$ cat config.mk
export PLATFORM = asap7
export DESIGN_NAME = vram_oam_arbiter
export DESIGN_NICKNAME = d
export VERILOG_FILES = /design/src/rtl/gb_pkg.sv /design/src/rtl/oam_dma_engine.sv /design/src/rtl/vram_oam_arbiter.sv
export SDC_FILE = /design/constraint.sdc
export NUM_CORES = 1
export LEC_CHECK = 0
export BUFFER_PORTS_ARGS = -buffer_cell BUFx2_ASAP7_75t_R
export CAP_MARGIN = 40
export CORE_ASPECT_RATIO = 1.25
export CORE_UTILIZATION = 35
export CORNER = WC
export DETAILED_ROUTE_END_ITERATION = 10
export PLACE_DENSITY_LB_ADDON = 0.15
export SLEW_MARGIN = 5
export SYNTH_ARGS = -nofsm -noshare
export SYNTH_HDL_FRONTEND = slang
export SYNTH_SLANG_ARGS = --single-unit
$ cat constraint.sdc
# times in ps, capacitances in fF
create_clock -name clk -period 560 [get_ports clk]
set_clock_uncertainty 20 [all_clocks]
set_input_delay 112 -clock clk [delete_from_list [all_inputs] [get_ports clk]]
set_output_delay 112 -clock clk [all_outputs]
set_load 1 [all_outputs]
$ cat src/rtl/gb_pkg.sv
// Shared types and address map for the memory-port arbiter slice.
// PPU mode / DMA state enums, region bounds, DMA trigger register.
package gb_pkg;

  typedef enum logic [1:0] {
    H_BLANK = 2'd0,
    V_BLANK = 2'd1,
    SCAN    = 2'd2,
    DRAW    = 2'd3
  } ppu_mode_t;

  typedef enum logic [1:0] {
    DMA_IDLE  = 2'd0,
    DMA_START = 2'd1,
    DMA_READ  = 2'd2,
    DMA_WRITE = 2'd3
  } dma_state_t;

  localparam logic [15:0] VRAM_BASE    = 16'h8000;
  localparam logic [15:0] VRAM_END     = 16'h9FFF;
  localparam logic [15:0] OAM_BASE     = 16'hFE00;
  localparam logic [15:0] OAM_END      = 16'hFE9F;
  localparam logic [15:0] IO_BASE      = 16'hFF00;
  localparam logic [15:0] DMA_REG_ADDR = 16'hFF46;
  localparam int          DMA_LEN_DEF  = 160;

  function automatic logic in_rng(
    input logic [15:0] a,
    input logic [15:0] lo,
    input logic [15:0] hi
  );
    return (a >= lo) && (a <= hi);
  endfunction

endpackage

$ cat src/rtl/oam_dma_engine.sv
// OAM DMA sequencer: alternates read of src+idx and write of FE00+idx.
// Ports: start/start_page (FF46 write), mem_rdata in; rd/wr/addr/wdata strobes, active out.
module oam_dma_engine
  import gb_pkg::*;
#(
  parameter int DMA_LEN = DMA_LEN_DEF
) (
  input  logic        clk,
  input  logic        rst,
  input  logic        start,
  input  logic [7:0]  start_page,
  input  logic [7:0]  mem_rdata,
  output logic        dma_rd,
  output logic        dma_wr,
  output logic [15:0] dma_addr,
  output logic [7:0]  dma_wdata,
  output logic        active
);

  localparam logic [7:0] LAST = 8'(DMA_LEN - 1);

  dma_state_t  state, state_nx;
  logic [15:0] src;
  logic [7:0]  idx;
  logic        last;

  assign last   = (idx == LAST);
  assign active = (state != DMA_IDLE);

  always_ff @(posedge clk) begin
    if (rst) begin
      state <= DMA_IDLE;
      src   <= '0;
      idx   <= '0;
    end else begin
      state <= state_nx;
      if (start) begin
        src <= {start_page, 8'h00};
        idx <= '0;
      end else if (state == DMA_WRITE) begin
        idx <= last ? 8'd0 : idx + 8'd1;
      end
    end
  end

  always_comb begin
    state_nx  = state;
    dma_rd    = 1'b0;
    dma_wr    = 1'b0;
    dma_addr  = '0;
    dma_wdata = '0;
    unique case (state)
      DMA_IDLE: begin
        state_nx = DMA_IDLE;
      end
      DMA_START: begin
        state_nx = DMA_READ;
      end
      DMA_READ: begin
        dma_rd   = 1'b1;
        dma_addr = src + {8'h00, idx};
        state_nx = DMA_WRITE;
      end
      DMA_WRITE: begin
        dma_wr    = 1'b1;
        dma_addr  = OAM_BASE + {8'h00, idx};
        dma_wdata = mem_rdata;
        state_nx  = last ? DMA_IDLE : DMA_READ;
      end
      default: state_nx = DMA_IDLE;
    endcase
    // A new FF46 write always (re)starts, abandoning any byte in flight.
    if (start) state_nx = DMA_START;
  end

endmodule

$ cat src/rtl/vram_oam_arbiter.sv
// Shared memory port arbiter: DMA > PPU > CPU, PPU-mode VRAM/OAM locking, OAM DMA.
// Ports: cpu_* bus, ppu_* fetch, mem_* port, dma_active. VRAM_LOCK_EN enables mode locking.
module vram_oam_arbiter
  import gb_pkg::*;
#(
  parameter int DMA_LEN = DMA_LEN_DEF
) (
  input  logic        clk,
  input  logic        rst,
  input  logic [15:0] cpu_addr,
  input  logic        cpu_rd,
  input  logic        cpu_wr,
  input  logic [7:0]  cpu_wdata,
  output logic [7:0]  cpu_rdata,
  input  logic [1:0]  ppu_mode,
  input  logic        lcd_on,
  input  logic        ppu_rd,
  input  logic [15:0] ppu_addr,
  output logic [7:0]  ppu_rdata,
  output logic [15:0] mem_addr,
  output logic        mem_rd,
  output logic        mem_wr,
  output logic [7:0]  mem_wdata,
  input  logic [7:0]  mem_rdata,
  output logic        dma_active
);

  logic        ff46_wr;
  logic        cpu_io;
  logic        cpu_lock;
  logic        cpu_ok;
  logic        cpu_gnt_rd;
  logic        cpu_gnt_wr;
  logic        ppu_gnt;
  logic        dma_port;
  logic        dma_rd;
  logic        dma_wr;
  logic [15:0] dma_addr;
  logic [7:0]  dma_wdata;

  logic        cpu_pend, cpu_pend_ok;
  logic        ppu_pend, ppu_pend_ok;
  logic [7:0]  cpu_hold, ppu_hold;

  assign ff46_wr = cpu_wr && (cpu_addr == DMA_REG_ADDR);
  assign cpu_io  = (cpu_addr >= IO_BASE);

  oam_dma_engine #(
    .DMA_LEN (DMA_LEN)
  ) u_dma (
    .clk        (clk),
    .rst        (rst),
    .start      (ff46_wr),
    .start_page (cpu_wdata),
    .mem_rdata  (mem_rdata),
    .dma_rd     (dma_rd),
    .dma_wr     (dma_wr),
    .dma_addr   (dma_addr),
    .dma_wdata  (dma_wdata),
    .active     (dma_active)
  );

`ifdef VRAM_LOCK_EN
  logic is_vram, is_oam, m_draw, m_scan;
  assign is_vram  = in_rng(cpu_addr, VRAM_BASE, VRAM_END);
  assign is_oam   = in_rng(cpu_addr, OAM_BASE, OAM_END);
  assign m_draw   = (ppu_mode == 2'(DRAW));
  assign m_scan   = (ppu_mode == 2'(SCAN));
  assign cpu_lock = lcd_on &&
                    ((is_vram && m_draw) ||
                     (is_oam && (m_draw || m_scan)));
`else
  logic unused_lock;
  assign unused_lock = ^{ppu_mode, lcd_on};
  assign cpu_lock    = 1'b0;
`endif

  // START does not touch the port, so the PPU may still fetch then.
  assign dma_port   = (dma_rd || dma_wr) && !rst;
  assign ppu_gnt    = ppu_rd && !dma_port && !rst;
  assign cpu_ok     = !dma_active && !ppu_rd && !cpu_lock &&
                      !cpu_io && !rst;
  assign cpu_gnt_rd = cpu_rd && cpu_ok;
  assign cpu_gnt_wr = cpu_wr && cpu_ok;

  always_comb begin
    mem_addr  = '0;
    mem_rd    = 1'b0;
    mem_wr    = 1'b0;
    mem_wdata = '0;
    unique case (1'b1)
      dma_port: begin
        mem_addr  = dma_addr;
        mem_rd    = dma_rd;
        mem_wr    = dma_wr;
        mem_wdata = dma_wdata;
      end
      ppu_gnt: begin
        mem_addr = ppu_addr;
        mem_rd   = 1'b1;
      end
      cpu_gnt_rd: begin
        mem_addr = cpu_addr;
        mem_rd   = 1'b1;
      end
      cpu_gnt_wr: begin
        mem_addr  = cpu_addr;
        mem_wr    = 1'b1;
        mem_wdata = cpu_wdata;
      end
      default: ;
    endcase
  end

  // Port data arrives the cycle after the strobe; show it then and
  // latch it so it holds until the same requester reads again.
  assign cpu_rdata = !cpu_pend   ? cpu_hold :
                     cpu_pend_ok ? mem_rdata : 8'hFF;
  assign ppu_rdata = !ppu_pend   ? ppu_hold :
                     ppu_pend_ok ? mem_rdata : 8'hFF;

  always_ff @(posedge clk) begin
    if (rst) begin
      cpu_pend    <= 1'b0;
      cpu_pend_ok <= 1'b0;
      cpu_hold    <= 8'hFF;
      ppu_pend    <= 1'b0;
      ppu_pend_ok <= 1'b0;
      ppu_hold    <= 8'hFF;
    end else begin
      if (cpu_pend) cpu_hold <= cpu_rdata;
      if (ppu_pend) ppu_hold <= ppu_rdata;
      cpu_pend    <= cpu_rd;
      cpu_pend_ok <= cpu_gnt_rd;
      ppu_pend    <= ppu_rd;
      ppu_pend_ok <= ppu_gnt;
    end
  end

endmodule

Word level (Yosys, flattened, before mapping)
Index checks and enable logic that the tools add are counted. W data, S select, Z words.

Register bits after elaboration: 38. Output and inout port bits: 43.

Add/subtract/negate cells: 3. Order comparisons: 1. Equality and inequality tests: 5. Multiplexer cells: 16. Reduce and logical (&&, ||, !) cells: 20.

Operators by type and width (number): $mux W8 (6); $pmux W16 S3 (1); $pmux W16 S2 (1); $add A16 B8 Y16 (1); $eq A16 B16 Y1 const B (1); $ge A16 B16 Y1 const B (1); $pmux W8 S2 (1); $add A10 B9 Y11 const A (1); $logic_and A1 B1 Y1 (9); $add A8 B1 Y8 const B (1); $eq A8 B8 Y1 const B (1); $pmux W2 S4 (1); $reduce_or A2 Y1 (3); $logic_not A1 Y1 (5); $eq A2 B2 Y1 const B (2); $pmux W1 S2 (2); $mux W1 (3); $eq A2 B1 Y1 const B (1); $logic_not A2 Y1 (1); $mux W2 (1); $reduce_bool A2 Y1 (1); $logic_or A1 B1 Y1 (1).

Longest topological paths before layout
Gate-level depths: netlist (run 1).

Word-level depth: 9. Mapped depth: 6. Gate-level depth less buffers: 4.

By module
Synthesis (run 1) repeated with hierarchy kept, for this count alone.

Cells, all modules: 253. Area, all modules: 31.930 um^2.

Modules (own cells, without submodules): vram_oam_arbiter (instances 1, cells an instance 142, area an instance 18.240 um^2, sequential area each 5.832 um^2); oam_dma_engine (instances 1, cells an instance 111, area an instance 13.691 um^2, sequential area each 5.249 um^2).

Worst setup path after synthesis (run 1)
No wires, ideal clock.

Kind: input to output. Start: input port cpu_addr[8]. End: output port mem_addr[6]. Arrival: 375.6 ps. Required time: 428.0 ps. Slack: 52.4 ps. Stages on the path: 5. Buffers on the path: 1. Path through: AND4x1 AOI211x1 OA21x2 BUFx2 AO222x2.

Longest elaborated chain between the ends: 7.

RTL lines: start, declared (line vram_oam_arbiter.sv:10) `input logic [15:0] cpu_addr,`; $ge A16 B16 Y1 (*) (line vram_oam_arbiter.sv:46) `assign cpu_io = (cpu_addr >= IO_BASE);`; $logic_not A1 Y1 (*) (line vram_oam_arbiter.sv:82) `!cpu_io && !rst;`; $logic_and A1 B1 Y1 (*) (line vram_oam_arbiter.sv:81) `assign cpu_ok = !dma_active && !ppu_rd && !cpu_lock &&`; $logic_and A1 B1 Y1 (*) (line vram_oam_arbiter.sv:82); $logic_and A1 B1 Y1 (on tied branches) (line vram_oam_arbiter.sv:83, vram_oam_arbiter.sv:84); $reduce_or A2 Y1 (no source line) (*); $pmux W16 S3 (*) (line vram_oam_arbiter.sv:91) `unique case (1'b1)`; end, declared (line vram_oam_arbiter.sv:20) `output logic [15:0] mem_addr,`.

Every way passes the cells marked *; elsewhere a longest branch is shown, timed or not.

Final worst setup path (run 1)
Start: register u_dma.state[1]. End: output port mem_addr[3].

Longest elaborated chain between the ends: 8.

RTL lines: start, declared (line oam_dma_engine.sv:22) `dma_state_t state, state_nx;`; start signal, assigned (line oam_dma_engine.sv:36) `state <= state_nx;`; $eq A2 B2 Y1 or $reduce_bool A2 Y1 (tied branches) (line oam_dma_engine.sv:52, oam_dma_engine.sv:28); $mux W1 or $logic_not A1 Y1 (tied branches) (line oam_dma_engine.sv:52, vram_oam_arbiter.sv:81); $logic_or A1 B1 Y1 or $logic_and A1 B1 Y1 (tied branches) (line vram_oam_arbiter.sv:79, vram_oam_arbiter.sv:81); $logic_and A1 B1 Y1 (on tied branches) (line vram_oam_arbiter.sv:79, vram_oam_arbiter.sv:81); $logic_not A1 Y1 or $logic_and A1 B1 Y1 (tied branches) (line vram_oam_arbiter.sv:80, vram_oam_arbiter.sv:82); $logic_and A1 B1 Y1 (on tied branches) (line vram_oam_arbiter.sv:80, vram_oam_arbiter.sv:83, vram_oam_arbiter.sv:84); $logic_and A1 B1 Y1 or $reduce_or A2 Y1 (tied branches); $pmux W16 S3 (*) (line vram_oam_arbiter.sv:91).

Marked as above.

==> reports/qor.txt, run 1 <==
Outcome: finished clean
Fmax: 1.847 GHz
Register-to-Register Path Depth: 5
WL M3: 346 um
Hold Path Origin: cpu_wdata[1]
Cts bufs inserted: 5
Pwr Density: 3027 nW/um^2
Die H: 12.21 um
Reg2reg start: u_dma.state[0]
Die W: 10.17 um
Die ar.: 124.1 um^2
Period utilization: 0.9670
# port buffers: 95
Fraction of layout cells with a size suffix above 1: 0.5841
Post-Syn Area: 29.18 um^2
MaxCap Viol Count: 0
Pleak: 500.9 nW
Crit-path max cell delay: 103 ps
M4 WL: 76 um
Register area share after synthesis: 0.3798
Final Routed Wirelength: 761 um
First-pass iteration count of the detailed router: 3
Core Box Area: 80.92 um^2
WHS Endpoint: u_dma.src[9]
Area fraction of the dominant cell type after synthesis: 0.3798
GPL Wtd Cong: 0.5413
Max clock buf depth: 2
Worst Setup End Kind: primary output
Inst Count DP: 378
Syn Inst Count: 222
Crit-path cells: BUFx3 > AND3x4 > BUFx6f > AO222x2 > BUFx2
Worst-path clk slew: 63 ps
Grt ovf: 0
Final setup fails: 0
Drt wl/cell: 1.956 um
Avg Inst Size Synth: 0.1314 um^2
Total number of yosys warnings: 1
CTS tree: done
Most common cell in the netlist: DFFHQNx1
Post-Layout Cell Count: 389
Unrepaired setup endpoints after global routing: no
Final Max Tran Viols: 0
M2 WL: 272 um
Worst hold stages: 2
Tightest Pin Transition: 114.8 ps
Critical path type: reg -> out
Multi-input gate area: 15.76 um^2
Synth Net Count: 278
Root buf cell: BUFx2
Post-route antenna net violation count: 0
Fill count: 488
Htree depth: 2
Post-route setup TNS: 0 ps
Total power after layout: 0.0001166 W
Final Hold Viols: 0
Ant. Diodes: 0
#FFs+latches synth: 38
Total GRT Usage: 0.07599
HPWL after detailed placement: 596.2 um
Via count: 2,504
Worst Setup SP: u_dma.state[1]
Nets@finish: 370
Post-DR vias/cell: 6.437
First-pass GRT wire length: 1.173 mm
Largest net degree at the start of global routing: 18
Area delta synth->final: 31.98%
Initial core utilization: 0.3605
Library cells used by synthesis: 26
Fin crit period: 541.5 ps
Critical-path top delay cell: DFFHQNx1
Ranking of synthesized cells by area: DFFHQNx1, AO222x2, NAND2x1
Critical Path Fanout Max: 10
Largest vdd supply drop: 0.8919 mV
Area leader, netlist: DFFHQNx1
Top cells by count, synth: DFFHQNx1, NAND2x1, BUFx2, INVx1, OR2x2
Data arrival, critical path: 410 ps
Worst relative slew slack: 0.6412
IO Pins: 99
DRC: 0
Worst r2r dst: u_dma.idx[5]
Crit start category: register
Top_reg_cell synth: DFFHQNx1
Sink Count: 38
Async SR Flop Fraction: 0
Max layer used: M5
1st-iter DRT viols: 56
Req. time, crit path: 428 ps
Site Rows: 37
Combined flip-flop and latch cell area: 11.08 um^2
Vias in the first global route: 2,401
Post-CTS Hold Buffers: 0
Worst R2R Setup Slack: 91 ps
Hold Path Class: in -> reg
Clock Latency Late Sink: 82 ps
## worst max-delay path: cells and delay by family (launching register included)
kind	cells	cell delay, ps
buffers and inverters	3	113
AO/OA/AOI/OAI	1	62
flip-flops	1	103
AND/OR/NAND/NOR	1	47
## kinds of logic (layout without fill, tap and decap cells)
kind of cell,Yosys count,in the layout,share of synthesized area
XOR/XNOR,1,1,0.005497
AND/OR/NAND/NOR,76,76,0.2394
buffers and inverters,44,136,0.09395
flip-flops,38,38,0.3798
AO/OA/AOI/OAI,63,64,0.2814
## cell type report
class,count,area share
tap,74,0.05604
multi-input combinational,141,0.4093
sequential,38,0.2878
clock buffer,5,0.009466
timing repair buffer,107,0.2071
inverter,21,0.02385
clock inverter,3,0.006437
## per-stage QoR
stage               instance area, um^2  hold slack, ps  setup WS [ps]    util
floorplan                         29.17           75.38          52.40       -
global placement                  37.31           81.75          26.64  0.4611
detailed placement                37.31           80.62          25.46  0.4611
CTS                               38.13           30.07          4.191  0.4712
global route                      38.51           25.51          3.388  0.4759
finish                            38.51           32.34          18.48  0.4759
## placed cells by master (no fill, tap or decap), drive strengths merged
cell type	instances
AND2	6
AND3	7
AND4	2
AO21	3
AO22	8
AO221	1
AO222	15
AO32	9
AOI211	2
BUF	112
DFFHQN	38
INV	24
NAND2	27
NAND3	1
NOR2	1
NOR3	2
OA21	21
OA31	1
OAI21	4
OR2	21
OR3	6
OR4	1
OR5	2
XNOR2	1
## flip-flops by register name, indices dropped and copies added (netlist names)
name,cells
ppu_pend_ok,1
ppu_pend,1
u_dma.state,2
u_dma.idx,8
cpu_pend,1
ppu_hold,8
u_dma.src,8
cpu_hold,8
cpu_pend_ok,1
## report_power, final
group	leakage [nW]	internal (W)	switching, W
Sequential	110	0.0000635	0.000000258
Combinational	382	0.0000110	0.00000884
Clock	8.60	0.00000947	0.0000230
Total	501	0.0000840	0.0000321
## worst max path at each step
stage / endpoint / cells after the start
6_report: mem_addr[3] / 5
5_1_grt: mem_wdata[0] / 4
4_1_cts: mem_addr[4] / 5
3_5_place_dp: mem_addr[4] / 6
3_3_place_gp: mem_addr[4] / 6
2_1_floorplan: mem_addr[6] / 5
## metal layers
layer  global-route usage  up-vias
M1                      -      973
M5                0.04063        0
M2                 0.1608     1312
M4                0.02818       54
M7                      0        -
M6                      0        0
M3                 0.1449      165
## timing repair
action / 4_1_cts / 5_1_grt
endpoints found under the setup margin: 17 / 24
cloned: 1 / 0
hold endpoints to repair: 0 / 0
pin swaps: 0 / 0
setup buffers: 1 / 1
resized for setup: 1 / 4
(Power assumes the default switching activity.)
==> inputs of run 2 (changes only) <==
Settings changed: BUFFER_PORTS_ARGS -buffer_cell BUFx2_ASAP7_75t_R to -buffer_cell BUFx3_ASAP7_75t_R.
==> reports/qor.txt, run 2 (synthesized netlist as in run 1, its figures left out) <==
Largest vdd supply drop: 1.436 mV (+61%)
IO Pins: 99 (unchanged)
Drt wl/cell: 1.982 um (+1.3%)
Psw: 0.00003082 W (-3.9%)
Crit start category: register
MaxCap Viol Count: 0 (unchanged)
Htree depth: 2 (unchanged)
Sw Ratio: 0.2231 (-0.05195)
Data arrival, critical path: 409 ps (about the same)
First-pass iteration count of the detailed router: 4 (+1)
GPL Wtd Cong: 0.5397 (-0.30%)
DP Worst Slack: 33.48 ps (+8.016 ps)
1st-iter DRT viols: 34 (-39%)
Clock Latency Late Sink: 80 ps (-2 ps)
Crit-path max cell delay: 106 ps (+4 ps)
Post-route antenna net violation count: 0 (unchanged)
Via count: 2,538 (+1.4%)
Sink Count: 38 (unchanged)
Pwr Density: 3403 nW/um^2 (+12%)
DP Area: 38.71 um^2 (+3.8%)
CTS tree: done
Pleak: 574.2 nW (+15%)
Post-route setup TNS: 0 ps (unchanged)
Site Rows: 37 (unchanged)
Area delta synth->final: 39.18%
Root buf cell: BUFx2
Fraction of layout cells with a size suffix above 1: 0.5862 (+0.002080)
Final setup fails: 0 (unchanged)
Critical Path Fanout Max: 12 (+2)
Tightest Pin Transition: 114.9 ps (+0.1217 ps)
Combinational share of power: 0.168 (-0.006)
Total GRT Usage: 0.07515 (-0.0008350)
Die ar.: 124.1 um^2 (unchanged)
Final setup margin: 19.47 ps (+0.9891 ps)
Worst R2R Setup Slack: 93 ps (about the same)
Max clock buf depth: 2 (unchanged)
Nets@finish: 374 (+1.1%)
Largest net degree at the start of global routing: 18 (unchanged)
Post-DR vias/cell: 6.458 (+0.33%)
Critical path type: reg -> out
Core Box Area: 80.92 um^2 (unchanged)
Fin area: 40.61 um^2 (+5.5%)
Worst-path clk slew: 61 ps (-2 ps)
Critical-path top delay cell: DFFHQNx1
Multi-input gate area: 15.70 um^2 (-0.37%)
Vias in the first global route: 2,386 (-0.62%)
Post-CTS Hold Buffers: 0 (unchanged)
Worst Setup End Kind: primary output
Hold Path Class: in -> reg
DRC: 0 (unchanged)
Cts bufs inserted: 5 (unchanged)
Unrepaired setup endpoints after global routing: no
Period utilization: 0.9652 (-0.001766)
First-pass GRT wire length: 1.157 mm (-1.4%)
# port buffers: 95 (unchanged)
Ant. Diodes: 0 (unchanged)
Clock share of power: 0.370 (+0.092)
Crit-path cells: BUFx6f > AND3x4 > BUFx2 > AO222x2 > BUFx3
Req. time, crit path: 428 ps (about the same)
Fill count: 472 (-3.3%)
Fmax: 1.850 GHz (+0.18%)
Fin crit period: 540.5 ps (-0.9891 ps)
Final Hold Viols: 0 (unchanged)
Final Max Tran Viols: 0 (unchanged)
Die H: 12.21 um (unchanged)
HPWL after detailed placement: 600.7 um (+0.75%)
Sequential share of power: 0.462 (-0.086)
Die W: 10.17 um (unchanged)
Grt ovf: 0 (unchanged)
Outcome: finished clean
Worst relative slew slack: 0.6408 (about the same)
Initial core utilization: 0.3605 (unchanged)
Internal power: 0.0001068 W (+27%)
Final Routed Wirelength: 779 um (+2.4%)
Combined flip-flop and latch cell area: 11.08 um^2 (unchanged)
Most common cell after layout, fill and taps aside: BUFx3
Commonest cells after routing, fill and taps aside: BUFx3, DFFHQNx1, NAND2x1
## run 2: cell types whose count changed in the layout (fill, tap and decap cells not counted), sizes merged
cell and change:
BUF +7, INV -3
## run 2: final cells by class
class	instances	area share
timing repair buffer	111	0.2370
tap	74	0.05314
multi-input combinational	141	0.3867
sequential	38	0.2729
clock buffer	8	0.02765
inverter	21	0.02262
## run 2: path summary, 6_finish.rpt
check                         to           start  cells past startpoint
hold reg to reg     u_dma.idx[2]    u_dma.idx[2]                      2
hold / removal     u_dma.src[10]    cpu_wdata[2]                      2
setup reg to reg  u_dma.state[1]  u_dma.state[0]                      5
setup / recovery     mem_addr[4]  u_dma.state[1]                      5
## run 2: per-layer routing
layer | track usage | share of wire | vias up | wire (um)
M6 | 0 | 0 | 0 | 0
M1 | - | - | 981 | -
M3 | 0.1419 | 0.46 | 151 | 358
M5 | 0.03828 | 0.077 | 0 | 60
M2 | 0.1581 | 0.36 | 1350 | 282
M4 | 0.03254 | 0.10 | 56 | 78
M7 | 0 | 0 | - | 0
## run 2: what timing repair did
action,CTS,global route
pin swaps,0,1
setup endpoints to repair,8,24
cloned,0,1
setup buffers,1,3
resized for setup,1,6
## run 2: power by group through the flow
stage	sequential, W	combinational [W]	clock [W]
after floorplan	0.0000665	0.00000992	0
after global placement	0.0000665	0.0000229	0
after detailed placement	0.0000666	0.0000230	0
after CTS	0.0000638	0.0000230	0.0000518
after global routing	0.0000639	0.0000243	0.0000538
final	0.0000638	0.0000233	0.0000511
## run 2: stage by stage
stage | utilization | hold slack, ps | cells | power (W)
after floorplan | - | 75.38 | 222 | 0.00007642
after global placement | 0.4784 | 81.93 | 380 | 0.00008948
after detailed placement | 0.4784 | 80.86 | 380 | 0.00008951
after CTS | 0.4933 | 29.69 | 389 | 0.0001387
after global routing | 0.5018 | 23.82 | 393 | 0.0001420
final | 0.5018 | 30.02 | 393 | 0.0001382
## run 2: worst max-delay path, delay by kind of cell, from the launching register on
family | cells | cell delay [ps]
AOI/OAI and AO/OA | 1 | 64
and+or+nand+nor | 1 | 46
buffers and inverters | 3 | 111
DFF | 1 | 106
